**config.mk**
```make
export PLATFORM = asap7
export DESIGN_NAME = edge_decoder
export DESIGN_NICKNAME = d
export VERILOG_FILES = /design/src/rtl/edge_pkg.sv /design/src/rtl/sat_counter.sv /design/src/rtl/edge_decoder.sv
export SDC_FILE = /design/constraint.sdc
export NUM_CORES = 1
export LEC_CHECK = 0
export BUFFER_PORTS_ARGS = -buffer_cell BUFx2_ASAP7_75t_R
export CORE_MARGIN = 1
export CORE_UTILIZATION = 45
export CORNER = BC
export CTS_CLUSTER_SIZE = 30
export DETAILED_ROUTE_END_ITERATION = 16
export PLACE_DENSITY = 0.74
export SYNTH_ARGS = -nofsm -noshare
export SYNTH_HDL_FRONTEND = slang
export SYNTH_SLANG_ARGS = --single-unit
```
**constraint.sdc**
```tcl
# times in ps, capacitances in fF
create_clock -name clk -period 200 [get_ports clk]
set_input_delay 20 -clock clk [delete_from_list [all_inputs] [get_ports clk]]
set_output_delay 20 -clock clk [all_outputs]
set_load 5 [all_outputs]
```
**src/rtl/edge_pkg.sv**
```systemverilog
// Shared types for the edge decoder: FSM state encoding and error codes.
package edge_pkg;

  typedef enum logic [1:0] {
    ST_LOW   = 2'd0,
    ST_HIGH  = 2'd1,
    ST_FAULT = 2'd2
  } state_e;

  localparam logic [1:0] ERR_NONE    = 2'd0;
  localparam logic [1:0] ERR_RISE_HI = 2'd1;
  localparam logic [1:0] ERR_DOWN_LO = 2'd2;
  localparam logic [1:0] ERR_BOTH    = 2'd3;

endpackage

```
**src/rtl/sat_counter.sv**
```systemverilog
// Saturating up-counter: load restarts at 1, inc counts up and sticks at all-ones.
module sat_counter #(
  parameter int W = 16
) (
  input  logic         clk,
  input  logic         rst_n,
  input  logic         load,
  input  logic         inc,
  output logic [W-1:0] count,
  output logic         sat
);

  localparam logic [W-1:0] MAX = '1;

  // sat marks that the all-ones value was reached, so a phase of exactly MAX reports overflow
  always_ff @(posedge clk or posedge rst_n) begin
    if (rst_n) begin
      count <= '0;
      sat   <= 1'b0;
    end else if (load) begin
      count <= W'(1);
      sat   <= (W == 1);
    end else if (inc && (count != MAX)) begin
      count <= count + 1'b1;
      sat   <= ((count + 1'b1) == MAX);
    end
  end

endmodule

```
**src/rtl/edge_decoder.sv**
```systemverilog
// Rebuilds a level from rise/down pulses, measures high-phase width and flags protocol errors.
module edge_decoder
  import edge_pkg::*;
#(
  parameter int CNT_W = 16
) (
  input  logic             clk,
  input  logic             rst_n,
  input  logic             rise,
  input  logic             down,
  input  logic             clr_err,
  output logic             level,
  output logic             width_valid,
  output logic [CNT_W-1:0] width,
  output logic             width_ovf,
  output logic             err,
  output logic [1:0]       err_code,
  output logic [1:0]       state_dbg
);

  state_e             state, state_nx;
  logic               level_nx, valid_nx, capture;
  logic               cnt_load, cnt_inc;
  logic [CNT_W-1:0]   cnt;
  logic               cnt_sat;
  logic               new_err;
  logic [1:0]         new_code;
  logic               err_nx;
  logic [1:0]         err_code_nx;

  sat_counter #(.W(CNT_W)) u_cnt (
    .clk   (clk),
    .rst_n (rst_n),
    .load  (cnt_load),
    .inc   (cnt_inc),
    .count (cnt),
    .sat   (cnt_sat)
  );

  assign state_dbg = state;

  always_comb begin
    state_nx = state;
    level_nx = 1'b0;
    valid_nx = 1'b0;
    capture  = 1'b0;
    cnt_load = 1'b0;
    cnt_inc  = 1'b0;
    new_err  = 1'b0;
    new_code = ERR_NONE;
    case (state)
      ST_LOW: begin
        if (rise && down) begin
          state_nx = ST_FAULT;
          new_err  = 1'b1;
          new_code = ERR_BOTH;
        end else if (rise) begin
          state_nx = ST_HIGH;
          level_nx = 1'b1;
          cnt_load = 1'b1;
        end else if (down) begin
          new_err  = 1'b1;
          new_code = ERR_DOWN_LO;
        end
      end
      ST_HIGH: begin
        if (rise && down) begin
          state_nx = ST_FAULT;
          new_err  = 1'b1;
          new_code = ERR_BOTH;
        end else if (down) begin
          state_nx = ST_LOW;
          valid_nx = 1'b1;
          capture  = 1'b1;
        end else begin
          level_nx = 1'b1;
          cnt_inc  = 1'b1;
          if (rise) begin
            new_err  = 1'b1;
            new_code = ERR_RISE_HI;
          end
        end
      end
      ST_FAULT: begin
        if (clr_err) state_nx = ST_LOW;
      end
      default: state_nx = ST_LOW;
    endcase

    // First error wins, but a clear in the same cycle lets the new error replace it
    err_nx      = err;
    err_code_nx = err_code;
    if (new_err) begin
      err_nx = 1'b1;
      if (!err || clr_err) err_code_nx = new_code;
    end else if (clr_err) begin
      err_nx      = 1'b0;
      err_code_nx = ERR_NONE;
    end
  end

  always_ff @(posedge clk or posedge rst_n) begin
    if (rst_n) begin
      state       <= ST_LOW;
      level       <= 1'b0;
      width_valid <= 1'b0;
      width       <= '0;
      width_ovf   <= 1'b0;
      err         <= 1'b0;
      err_code    <= ERR_NONE;
    end else begin
      state       <= state_nx;
      level       <= level_nx;
      width_valid <= valid_nx;
      err         <= err_nx;
      err_code    <= err_code_nx;
      if (capture) begin
        width     <= cnt;
        width_ovf <= cnt_sat;
      end
    end
  end

endmodule

```
[Word level (Yosys, flattened, before mapping)]
Cells that the tools add are included.
Word-level totals
  bits in registers: 41
  bits of input ports: 5
  output and inout port bits: 24
  logic and storage cells: 63
Operators by class
  $add $sub $neg: 1
  equality and inequality tests: 8
  muxes and demuxes: 36
  reductions and logical operators: 9
Operators by type and width (count)
  $mux W16: 2
  $mux W2: 11
  $mux W1: 19
  $add A16 B1 Y16 const B: 1
  $eq A16 B16 Y1 const B: 1
  $ne A16 B16 Y1 const B: 1
  $ne A3 B3 Y1 const B: 2
  $pmux W2 S3: 1
  $pmux W1 S2: 2
  $pmux W2 S2: 1
  $reduce_bool A2 Y1: 2
  $reduce_and A3 Y1: 1
  $eq A2 B1 Y1 const B: 1
  $eq A2 B2 Y1 const B: 1
  $logic_and A1 B1 Y1: 2
  $logic_not A2 Y1: 1
  $ne A2 B1 Y1 const B: 1
  $ne A2 B2 Y1 const B: 1
  $reduce_and A2 Y1: 1
  $logic_not A1 Y1: 1
  $logic_or A1 B1 Y1: 1

[Depth between registers and ports, before layout]
Gate-level depths: netlist (run 1).
  depth after elaboration: 6
  mapped depth: 7
  gate-level depth less buffers: 5

[By module]
From an unflattened synthesis (run 1), not the netlist that was laid out.
Unflattened totals
  cells, all modules: 222
  area total of the unflattened synthesis: 32.251 um^2
By module, submodules not included
  edge_decoder: times used 1, cells each 110, area an instance 16.840 um^2, sequential area each 9.098 um^2
  sat_counter: times used 1, cells each 112, area an instance 15.411 um^2, sequential area each 6.444 um^2

[Worst setup path before layout (run 1)]
OpenSTA, ideal clock, no wires.
  kind: register to register
  start: reg u_cnt.count[2]
  end: reg u_cnt.count[9]
  setup time: 5.7 ps
  data arrival time: 212.3 ps
  data required time: 194.3 ps
  path slack: -18.0 ps
  stages on the path, launching flop included: 8
  path buffers: 2
  period minus slack after synthesis: 218.0 ps
  cell sequence: DFFASRHQNx1 OR5x1 BUFx3 OR4x2 AND2x4 BUFx12f AND4x1 AO221x2
Between the ends
  cells in the longest elaborated chain, start to end: 3
  elaborated cells between the ends (all ways): 6
  classes of those cells: add/sub: 1; eq/ne: 1; mux: 2; reduce/logical: 2
RTL lines
  start: declaration: RTL line sat_counter.sv:9  | output logic [W-1:0] count,
  start signal: assignment: RTL line sat_counter.sv:24  | count <= count + 1'b1;
  $add A16 B1 Y16 / $ne A16 B16 Y1 (equally long branches): RTL line sat_counter.sv:24, sat_counter.sv:23
  $mux W16 / $logic_and A1 B1 Y1 (equally long branches): RTL line sat_counter.sv:23  | end else if (inc && (count != MAX)) begin
  $mux W16 / $reduce_bool A2 Y1 (equally long branches)
Parallel ways exist; a longest one is shown, timed or not. The select of a mux whose other input is x is not followed.
A chain may end at the register's enable or synchronous reset.

[Final worst setup path (run 1)]
  start: reg u_cnt.count[2]
  end: reg u_cnt.count[3]
Same word-level chain as after synthesis.

==> flow_summary_export.csv, run 1 <==
group,metric,value,unit
pwr,total_leakage_power,20.9,nW
pwr,p_per_area,26000,nW/µm²
worst_setup_path,cpMaxStageDelayCell,"DFFASRHQNx1",
synthesis,yosysSeqAreaShare,50.4,%
worst_setup_path,crit_type,"reg -> reg",
global_routing,grt_overflow_total,0,
place,portBuffers,28,
cts,cts_buffer_depth,2,
sta,rsz0062_at_grt,"yes",
routing,first_pass_iters,5,
sta,slew_violations,0,
worst_setup_path,path_cells,"OR5x1 > OR4x2 > AOI21x1 > AO21x1 > OA21x2",
synthesis,synth_ff_type,"DFFASRHQNx1",
cts,cts_made_buffers,5,
global_routing,grt_pass1_vias,2011,
cts,cts-root-buf,"BUFx2",
final_layout,nets,315,
place,hpwlAfterDp,396,µm
sta,worst_pin_slew,95.3,ps
pwr,p_clk_share,16.8,%
worst_setup_path,cp_data_required_time,230,ps
worst_setup_path,cp.arrival,235,ps
cts,clock_latency,39,ps
worst_setup_path,cp-end-kind,"flop",
place,gp_congestion,0.528,
sta,min_period_over_period,103,%
synthesis,synthCells,214,
worst_setup_path,cp_max_fo,7,
sta,setup_viol,8,
synthesis,ys_warn_count,1,
place,pre_cts_ws,1.12,ps
synthesis,ys_ff_latch,41,
cts,h-tree-depth,2,
die,start_util,46.4,%
synthesis,synthArstFlopShare,100,%
synthesis,netlist_area,30.9,µm²
sta,tns,-27.0,ps
die,fp-row-count,30,
cts,cts_tree,"done",
worst_setup_path,crit_buf_inv,0,
pwr,vdd_ir_drop_max,5.83,mV
sta,fin_skew,3.72,ps
final_layout,synthToLayoutAreaGrowth,26.1,%
die,ios,29,
global_routing,track_usage,6.57,%
worst_setup_path,cp-start-kind,"flop",
pwr,swShare,38.5,%
synthesis,synth_cell_types,35,
die,fp.dieH,10.3,µm
routing,avgViaCountPerCell,5.82,
outcome,violations,"negative setup slack",
worst_setup_path,cp_top_family,"simple AND/OR/NAND/NOR gates",
final_layout,n_antenna_cell,0,
global_routing,grt_pass1_wl,916,µm
cts,cts.sinks,41,
routing,ant_nets,0,
final_layout,finalNonFillerCells,370,
synthesis,syn-mean-instance-area,0.144,µm²
worst_setup_path,critPathMaxStageDelay,47,ps
pwr,combPwrFrac,44.6,%
final_layout,fillers,361,
sta,hold_viol,0,
global_routing,grt_max_degree,42,
routing,drtIter0Drc,33,
sta,relSlewSlack,70.2,%
routing,routed_wl,534,µm
hold_path,hp-class,"in -> async",
pwr,intPower,0.621,mW
routing,wire_per_inst,1.44,µm
pwr,p_total,1.01,mW
pwr,seqPwrFrac,38.6,%
die,die_area,106,µm²
sta,worst_hold_slack,5.25,ps
sta,period_minus_slack,206,ps
cts,clk_pin_slew,27,ps
pwr,power_switching,0.389,mW
routing,num_vias,2155,
job,drv_cap,0,
routing,drc_errors,0,
place,dp_cells,358,
final_layout,drive_gt1_share,37.1,%
die,die_x,10.3,µm
outcome,outcome,"finished, violations left",
sta,timing.final.ws_setup,-5.75,ps
sta,timing.fmax,4.86,GHz
die,placeableCoreArea,66.5,µm²
-- stage by stage --
stage          util (%)  cell area (µm²)
2_1_floorplan         -             32.6
3_3_place_gp       56.7             37.7
3_5_place_dp       56.7             37.7
4_1_cts            58.1             38.6
5_1_grt            58.5             38.9
6_report           58.5             38.9
-- cell usage in the layout, fill, tap and decap left out, types with 2 or more instances in the layout --
master / instances
AND5x1: 2
OR2x2: 2
AND4x1: 2
AND4x2: 2
AND3x1: 2
AO21x1: 13
TIEHIx1: 41
DFFASRHQNx1: 41
XNOR2x2: 3
NOR2x1: 8
NOR3x1: 2
OR4x2: 2
OR5x1: 4
OR3x1: 3
OAI21x1: 4
BUFx3: 27
AOI21x1: 3
BUFx6f: 3
AO32x1: 3
BUFx2: 35
NAND2x1: 19
AND2x2: 5
OR4x1: 4
OA21x2: 25
INVx1: 43
OR3x4: 2
-- kinds of logic (layout without fill, tap and decap cells) --
| family | after synthesis | count (layout) | share of synthesized area (%) |
|---|---|---|---|
| and+or+nand+nor | 63 | 63 | 20.2 |
| DFF | 41 | 41 | 50.4 |
| xor gates and xnor gates | 3 | 3 | 1.56 |
| buffers and inverters | 54 | 110 | 9.87 |
| other | 1 | 41 | 0.142 |
| AOI/OAI and AO/OA | 52 | 52 | 17.9 |
-- Yosys cell counts, types with 2 or more instances --
library cell | count | area (µm²)
OA21x2 | 25 | 2.55
OR4x1 | 4 | 0.408
AND2x2 | 5 | 0.437
OR4x2 | 2 | 0.233
DFFASRHQNx1 | 41 | 15.5
OR2x2 | 2 | 0.175
BUFx2 | 6 | 0.437
AND5x1 | 2 | 0.233
AO32x1 | 3 | 0.350
AO21x1 | 13 | 1.14
AND4x2 | 2 | 0.233
BUFx3 | 2 | 0.175
XNOR2x2 | 3 | 0.481
INVx1 | 43 | 1.88
NOR3x1 | 2 | 0.321
AOI21x1 | 3 | 0.350
OR3x1 | 3 | 0.262
AND3x1 | 2 | 0.175
NAND2x1 | 20 | 1.75
OR5x1 | 4 | 0.467
OAI21x1 | 4 | 0.467
OR3x4 | 2 | 0.262
NOR2x1 | 8 | 0.700
AND4x1 | 2 | 0.204
-- timing repair --
action,4_1_cts,5_1_grt
gates resized for setup,0,3
setup endpoints to repair,4,14
setup buffers,1,2
hold buffers,2,0
endpoints found under the hold margin,2,0
pin swaps,0,5
-- worst reg2reg max path, delay by kind of cell, from the launching register on --
kind / cells / stage delay, ps
AO/OA/AOI/OAI: 3 / 62
flip-flops: 1 / 47
AND/OR/NAND/NOR: 2 / 87
-- path summary, 6_finish.rpt --
check / start / to / slack [ps] / cells after the start
worst max-delay path: u_cnt.count[2] / u_cnt.count[3] / -6 / 5
worst min-delay path: rst_n / width[9] / 5 / 3
min in group clk: rise / state_dbg[1] / 7 / 3
max in group asynchronous: rst_n / width[4] / 169 / 3
worst max register to register: u_cnt.count[2] / u_cnt.count[3] / -6 / 5
worst min register to register: u_cnt.sat / u_cnt.sat / 41 / 1
-- power by group through the flow --
stage	Combinational, mW	Sequential [mW]	Clock, mW
2_1_floorplan	0.317	0.409	0
3_3_place_gp	0.445	0.397	0
3_5_place_dp	0.448	0.399	0
4_1_cts	0.450	0.391	0.173
5_1_grt	0.471	0.394	0.181
6_report	0.451	0.390	0.170
-- final cells by class --
type | count | area [µm²] | share of cell area [%]
Clock buffer | 6 | 0.598 | 1.54
Tap cell | 60 | 1.75 | 4.50
Timing Repair Buffer | 60 | 4.99 | 12.8
Multi-Input combinational cell | 118 | 12.3 | 31.6
Inverter | 43 | 1.88 | 4.83
Sequential cell | 41 | 15.5 | 39.9
Clock inverter | 1 | 0.0729 | 0.187
Tie cell | 41 | 1.79 | 4.61
-- registers in the layout, summed over array words and instances, names as in the netlist --
name / cells
u_cnt.sat: 1
width_valid: 1
state_dbg: 2
err: 1
err_code: 2
level: 1
width_ovf: 1
width: 16
u_cnt.count: 16
-- metal layers --
layer  GRT usage [%]  up-vias  routed length, µm
M7                 0        -                  0
M6                 0        0                  0
M5              2.22        0                 15
M4              2.06       19                 40
M3              12.9      109                265
M2              15.0     1180                212
M1                 -      847                  -
Note: power is estimated with default switching activity, not from simulation.
==> inputs of run 2 (changes only) <==
--- a/config.mk
+++ b/config.mk
@@ -11,6 +11,7 @@
 export CORNER = BC
 export CTS_CLUSTER_SIZE = 30
 export DETAILED_ROUTE_END_ITERATION = 16
+export GPL_TIMING_DRIVEN = 0
 export PLACE_DENSITY = 0.74
 export SYNTH_ARGS = -nofsm -noshare
 export SYNTH_HDL_FRONTEND = slang
==> flow_summary_export.csv, run 2 (synthesis gave the netlist of run 1 again) <==
group,metric,value,unit
die,start_util,46.4,%
final_layout,final_common_cell,"INVx1",
sta,fin_skew,3.95,ps
worst_setup_path,crit_type,"reg -> reg",
sta,tns,-118,ps
die,placeableCoreArea,66.5,µm²
routing,num_vias,2190,
cts,cts_tree,"done",
die,die_area,106,µm²
worst_setup_path,cp_data_required_time,237,ps
sta,setup_viol,13,
routing,drtIter0Drc,54,
cts,h-tree-depth,2,
outcome,outcome,"finished, violations left",
final_layout,drive_gt1_share,38.5,%
hold_path,hp-class,"in -> reg",
place,hpwlAfterDp,359,µm
global_routing,grt_max_degree,42,
final_layout,fillers,345,
place,pre_cts_ws,-25.3,ps
final_layout,finalNonFillerCells,377,
routing,first_pass_iters,3,
sta,min_period_over_period,107,%
global_routing,grt_pass1_wl,882,µm
sta,timing.final.ws_setup,-13.7,ps
final_layout,top_regs,"u_cnt.count (16), width (16)",
job,drv_cap,0,
final_layout,final_cell_mix,"INVx1 (43), BUFx2 (42), DFFASRHQNx1 (41), TIEHIx1 (41)",
worst_setup_path,cp.arrival,251,ps
pwr,p_per_area,25900,nW/µm²
place,gp_congestion,0.496,
worst_setup_path,cp-end-kind,"flop",
cts,cts_buffer_depth,2,
routing,drc_errors,0,
pwr,total_leakage_power,21.3,nW
routing,wire_per_inst,1.41,µm
final_layout,n_antenna_cell,0,
place,portBuffers,28,
pwr,p_total,1.02,mW
routing,route.m3.wl,264,µm
sta,relSlewSlack,21.8,%
die,die_x,10.3,µm
final_layout,nets,321,
pwr,vdd_ir_drop_max,6.27,mV
cts,cts-root-buf,"BUFx2",
outcome,violations,"negative setup slack",
worst_setup_path,cp_max_fo,6,
sta,slew_violations,0,
cts,clock_latency,40,ps
worst_setup_path,cp-start-kind,"flop",
cts,cts.sinks,41,
routing,avgViaCountPerCell,5.81,
die,fp-row-count,30,
sta,timing.fmax,4.68,GHz
sta,hold_viol,0,
sta,rsz0062_at_grt,"yes",
final_layout,synthToLayoutAreaGrowth,28.2,%
routing,wl_m2,216,µm
cts,cts_made_buffers,5,
routing,route.m4.wl,33,µm
global_routing,grt_pass1_vias,2027,
cts,clk_pin_slew,28,ps
sta,worst_pin_slew,250,ps
die,fp.dieH,10.3,µm
die,ios,29,
global_routing,track_usage,6.33,%
place,dp_cells,342,
routing,routed_wl,531,µm
routing,ant_nets,0,
global_routing,grt_overflow_total,0,
sta,period_minus_slack,214,ps
run 2: changes by cell type in the layout (fill, tap and decap cells not counted), sizes merged:
cell  before  now
BUF       66   72
INV       44   45
run 2: worst max-delay path: stages (launching register included):
cell,delay [ps]
DFFASRHQNx1,48
OR5x1,45
OR4x2,45
AND2x4,22
BUFx12f,14
AND4x1,11
AO221x2,24
run 2: layer usage:
| layer | up-vias | GRT usage (%) | share of wire [%] |
|---|---|---|---|
| M4 | 18 | 1.80 | 6.2 |
| M7 | - | 0 | 0 |
| M6 | 0 | 0 | 0 |
| M1 | 860 | - | - |
| M3 | 100 | 12.5 | 50 |
| M5 | 0 | 2.61 | 3.0 |
| M2 | 1212 | 14.0 | 41 |
run 2: path summary, 6_finish.rpt:
path                           startpoint               to  slack (ps)  cells past startpoint
max reg2reg                u_cnt.count[3]   u_cnt.count[9]         -14                      6
max                        u_cnt.count[3]   u_cnt.count[9]         -14                      6
min in group asynchronous           rst_n      width_valid          37                      2
min reg2reg                     u_cnt.sat        u_cnt.sat          40                      1
min                                  rise      err_code[1]           6                      4
max in group asynchronous           rst_n  u_cnt.count[10]         118                      2
run 2: repair_timing:
action | CTS | global route
gates resized for setup | 2 | 0
setup buffers | 16 | 8
hold buffers | 3 | 0
cloned | 1 | 0
endpoints found under the hold margin | 2 | 0
setup endpoints to repair | 17 | 16
pin swaps | 6 | 9
run 2: area by class of cell:
| type | count | area, µm² | area share [%] |
|---|---|---|---|
| plain buffers | 10 | 1.08 | 2.73 |
| clock buffers | 6 | 0.598 | 1.51 |
| clock inverters | 2 | 0.146 | 0.369 |
| inverters | 43 | 1.88 | 4.75 |
| multi-input cells | 118 | 12.3 | 31.1 |
| flip-flops and latches | 41 | 15.5 | 39.3 |
| well taps | 60 | 1.75 | 4.42 |
| tie cells | 41 | 1.79 | 4.53 |
| repair buffers | 56 | 4.48 | 11.3 |
run 2: power by group:
group          internal, mW  switching (mW)  total, mW
Combinational         0.194           0.260      0.453
Sequential            0.362          0.0302      0.392
Clock                0.0735           0.104      0.178
Total                 0.629           0.394       1.02
run 2: per-stage QoR:
step                      hold WS (ps)  instance area [µm²]  util [%]
after floorplan                   22.0                 32.6         -
after global routing              5.59                 39.6      59.5
after CTS                         6.07                 38.9      58.6
after detailed placement          39.5                 36.4      54.8
after global placement            39.5                 36.4      54.8
final                             6.39                 39.6      59.5
==> inputs of run 3 (changes only) <==
--- a/config.mk
+++ b/config.mk
@@ -7,12 +7,12 @@
 export LEC_CHECK = 0
 export BUFFER_PORTS_ARGS = -buffer_cell BUFx2_ASAP7_75t_R
 export CORE_MARGIN = 1
-export CORE_UTILIZATION = 45
+export CORE_UTILIZATION = 52
 export CORNER = BC
 export CTS_CLUSTER_SIZE = 30
 export DETAILED_ROUTE_END_ITERATION = 16
 export GPL_TIMING_DRIVEN = 0
-export PLACE_DENSITY = 0.74
+export PLACE_DENSITY = 0.83
 export SYNTH_ARGS = -nofsm -noshare
 export SYNTH_HDL_FRONTEND = slang
 export SYNTH_SLANG_ARGS = --single-unit
==> flow_summary_export.csv, run 3 (synthesis gave the netlist of run 1 again) <==
group,metric,value,unit
place,dp_cells,338,
routing,first_pass_iters,3,
place,hpwlAfterDp,368,µm
sta,relSlewSlack,21.3,%
worst_setup_path,reg2reg_from,"u_cnt.count[0]",
global_routing,grt_pass1_vias,1940,
die,die_area,94.2,µm²
routing,ant_nets,0,
hold_path,hold_start,"rise",
die,die_x,9.70,µm
final_layout,synthToLayoutAreaGrowth,26.2,%
worst_setup_path,cp-start-kind,"flop",
worst_setup_path,cp_max_fo,10,
die,fp.dieH,9.70,µm
sta,timing.final.ws_setup,-9.22,ps
die,fp-row-count,28,
cts,cts.sinks,41,
sta,fin_skew,3.48,ps
worst_setup_path,cp.arrival,246,ps
final_layout,final_cell_mix,"INVx1 (43), BUFx2 (41), DFFASRHQNx1 (41), TIEHIx1 (41), OA21x2 (25)",
final_layout,n_antenna_cell,0,
place,gp_congestion,0.531,
sta,rsz0062_at_grt,"yes",
worst_setup_path,cp_data_required_time,236,ps
sta,min_period_over_period,105,%
final_layout,final_common_cell,"INVx1",
cts,cts_made_buffers,5,
sta,tns,-65.4,ps
hold_path,hp-class,"in -> reg",
job,drv_cap,0,
pwr,total_leakage_power,20.8,nW
global_routing,grt_pass1_wl,876,µm
routing,drtIter0Drc,47,
cts,cts_buffer_depth,2,
worst_setup_path,startpoint,"u_cnt.count[0]",
final_layout,finalNonFillerCells,368,
worst_setup_path,cp-end-kind,"flop",
routing,routed_wl,539,µm
sta,period_minus_slack,209,ps
pwr,vdd_ir_drop_max,4.69,mV
cts,clk_pin_slew,27,ps
cts,h-tree-depth,2,
sta,timing.fmax,4.78,GHz
outcome,outcome,"finished, violations left",
cts,cts-root-buf,"BUFx2",
final_layout,nets,317,
global_routing,grt_overflow_total,0,
global_routing,track_usage,7.03,%
sta,hold_viol,0,
sta,slew_violations,0,
routing,num_vias,2203,
sta,worst_pin_slew,252,ps
cts,cts_tree,"done",
sta,setup_viol,14,
pwr,p_per_area,25900,nW/µm²
routing,drc_errors,0,
cts,clock_latency,39,ps
final_layout,drive_gt1_share,37.2,%
final_layout,top_regs,"u_cnt.count (16), width (16)",
final_layout,final_core_util,67.2,%
pwr,p_total,1.01,mW
global_routing,grt_max_degree,42,
die,ios,29,
worst_setup_path,crit_type,"reg -> reg",
routing,wire_per_inst,1.46,µm
place,portBuffers,28,
outcome,violations,"negative setup slack",
die,placeableCoreArea,58.0,µm²
die,start_util,53.2,%
routing,avgViaCountPerCell,5.99,
==> run 3: worst paths after layout <==
check,end,slack [ps],cells after the start
min reg2reg,u_cnt.sat,40,1
max in group asynchronous,level,118,2
min in group asynchronous,width_valid,41,2
min,state_dbg[1],6,3
max,u_cnt.count[9],-9,6
max reg2reg,u_cnt.count[9],-9,6
==> run 3: timing repair <==
item	in CTS	in global routing
hold buffers	2	0
endpoints found under the hold margin	2	0
pin swaps	5	9
gates resized for setup	0	0
endpoints found under the setup margin	17	16
setup buffers	14	8
==> run 3: metrics by stage <==
stage / setup WS [ps] / hold WS (ps) / cell area (µm²)
after floorplan: -16.6 / 22.0 / 32.6
after global placement: -24.3 / 39.5 / 36.3
after detailed placement: -26.8 / 39.6 / 36.3
after CTS: -11.1 / 5.60 / 38.3
after global routing: -13.1 / 4.36 / 38.9
final: -9.22 / 6.12 / 38.9
==> run 3: cell type report <==
type	count	area, µm²
flip-flops and latches	41	15.5
plain buffers	10	1.08
clock inverters	1	0.0729
well taps	56	1.63
repair buffers	52	4.11
multi-input cells	118	12.2
inverters	43	1.88
fillers	321	19.0
clock buffers	6	0.598
tie cells	41	1.79
==> run 3: power by group <==
part	switching, mW	total, mW	leakage, nW	internal, mW
clock	0.100	0.171	0.495	0.0706
combinational	0.259	0.446	15.8	0.187
sequential	0.0309	0.393	4.52	0.362
total	0.390	1.01	20.8	0.619
==> run 3: critical path: stages (launching register included) <==
cell	delay, ps
DFFASRHQNx1	48
OR5x1	43
OR4x2	43
AND2x4	20
BUFx12f	14
AND4x1	12
AO221x2	25
==> run 3: routing by layer <==
metal	GRT usage [%]	wire [µm]	up-vias
M1	-	-	851
M2	16.3	212	1225
M3	14.1	266	113
M4	1.86	45	14
M5	2.07	14	0
M6	0	0	0
M7	0	0	-
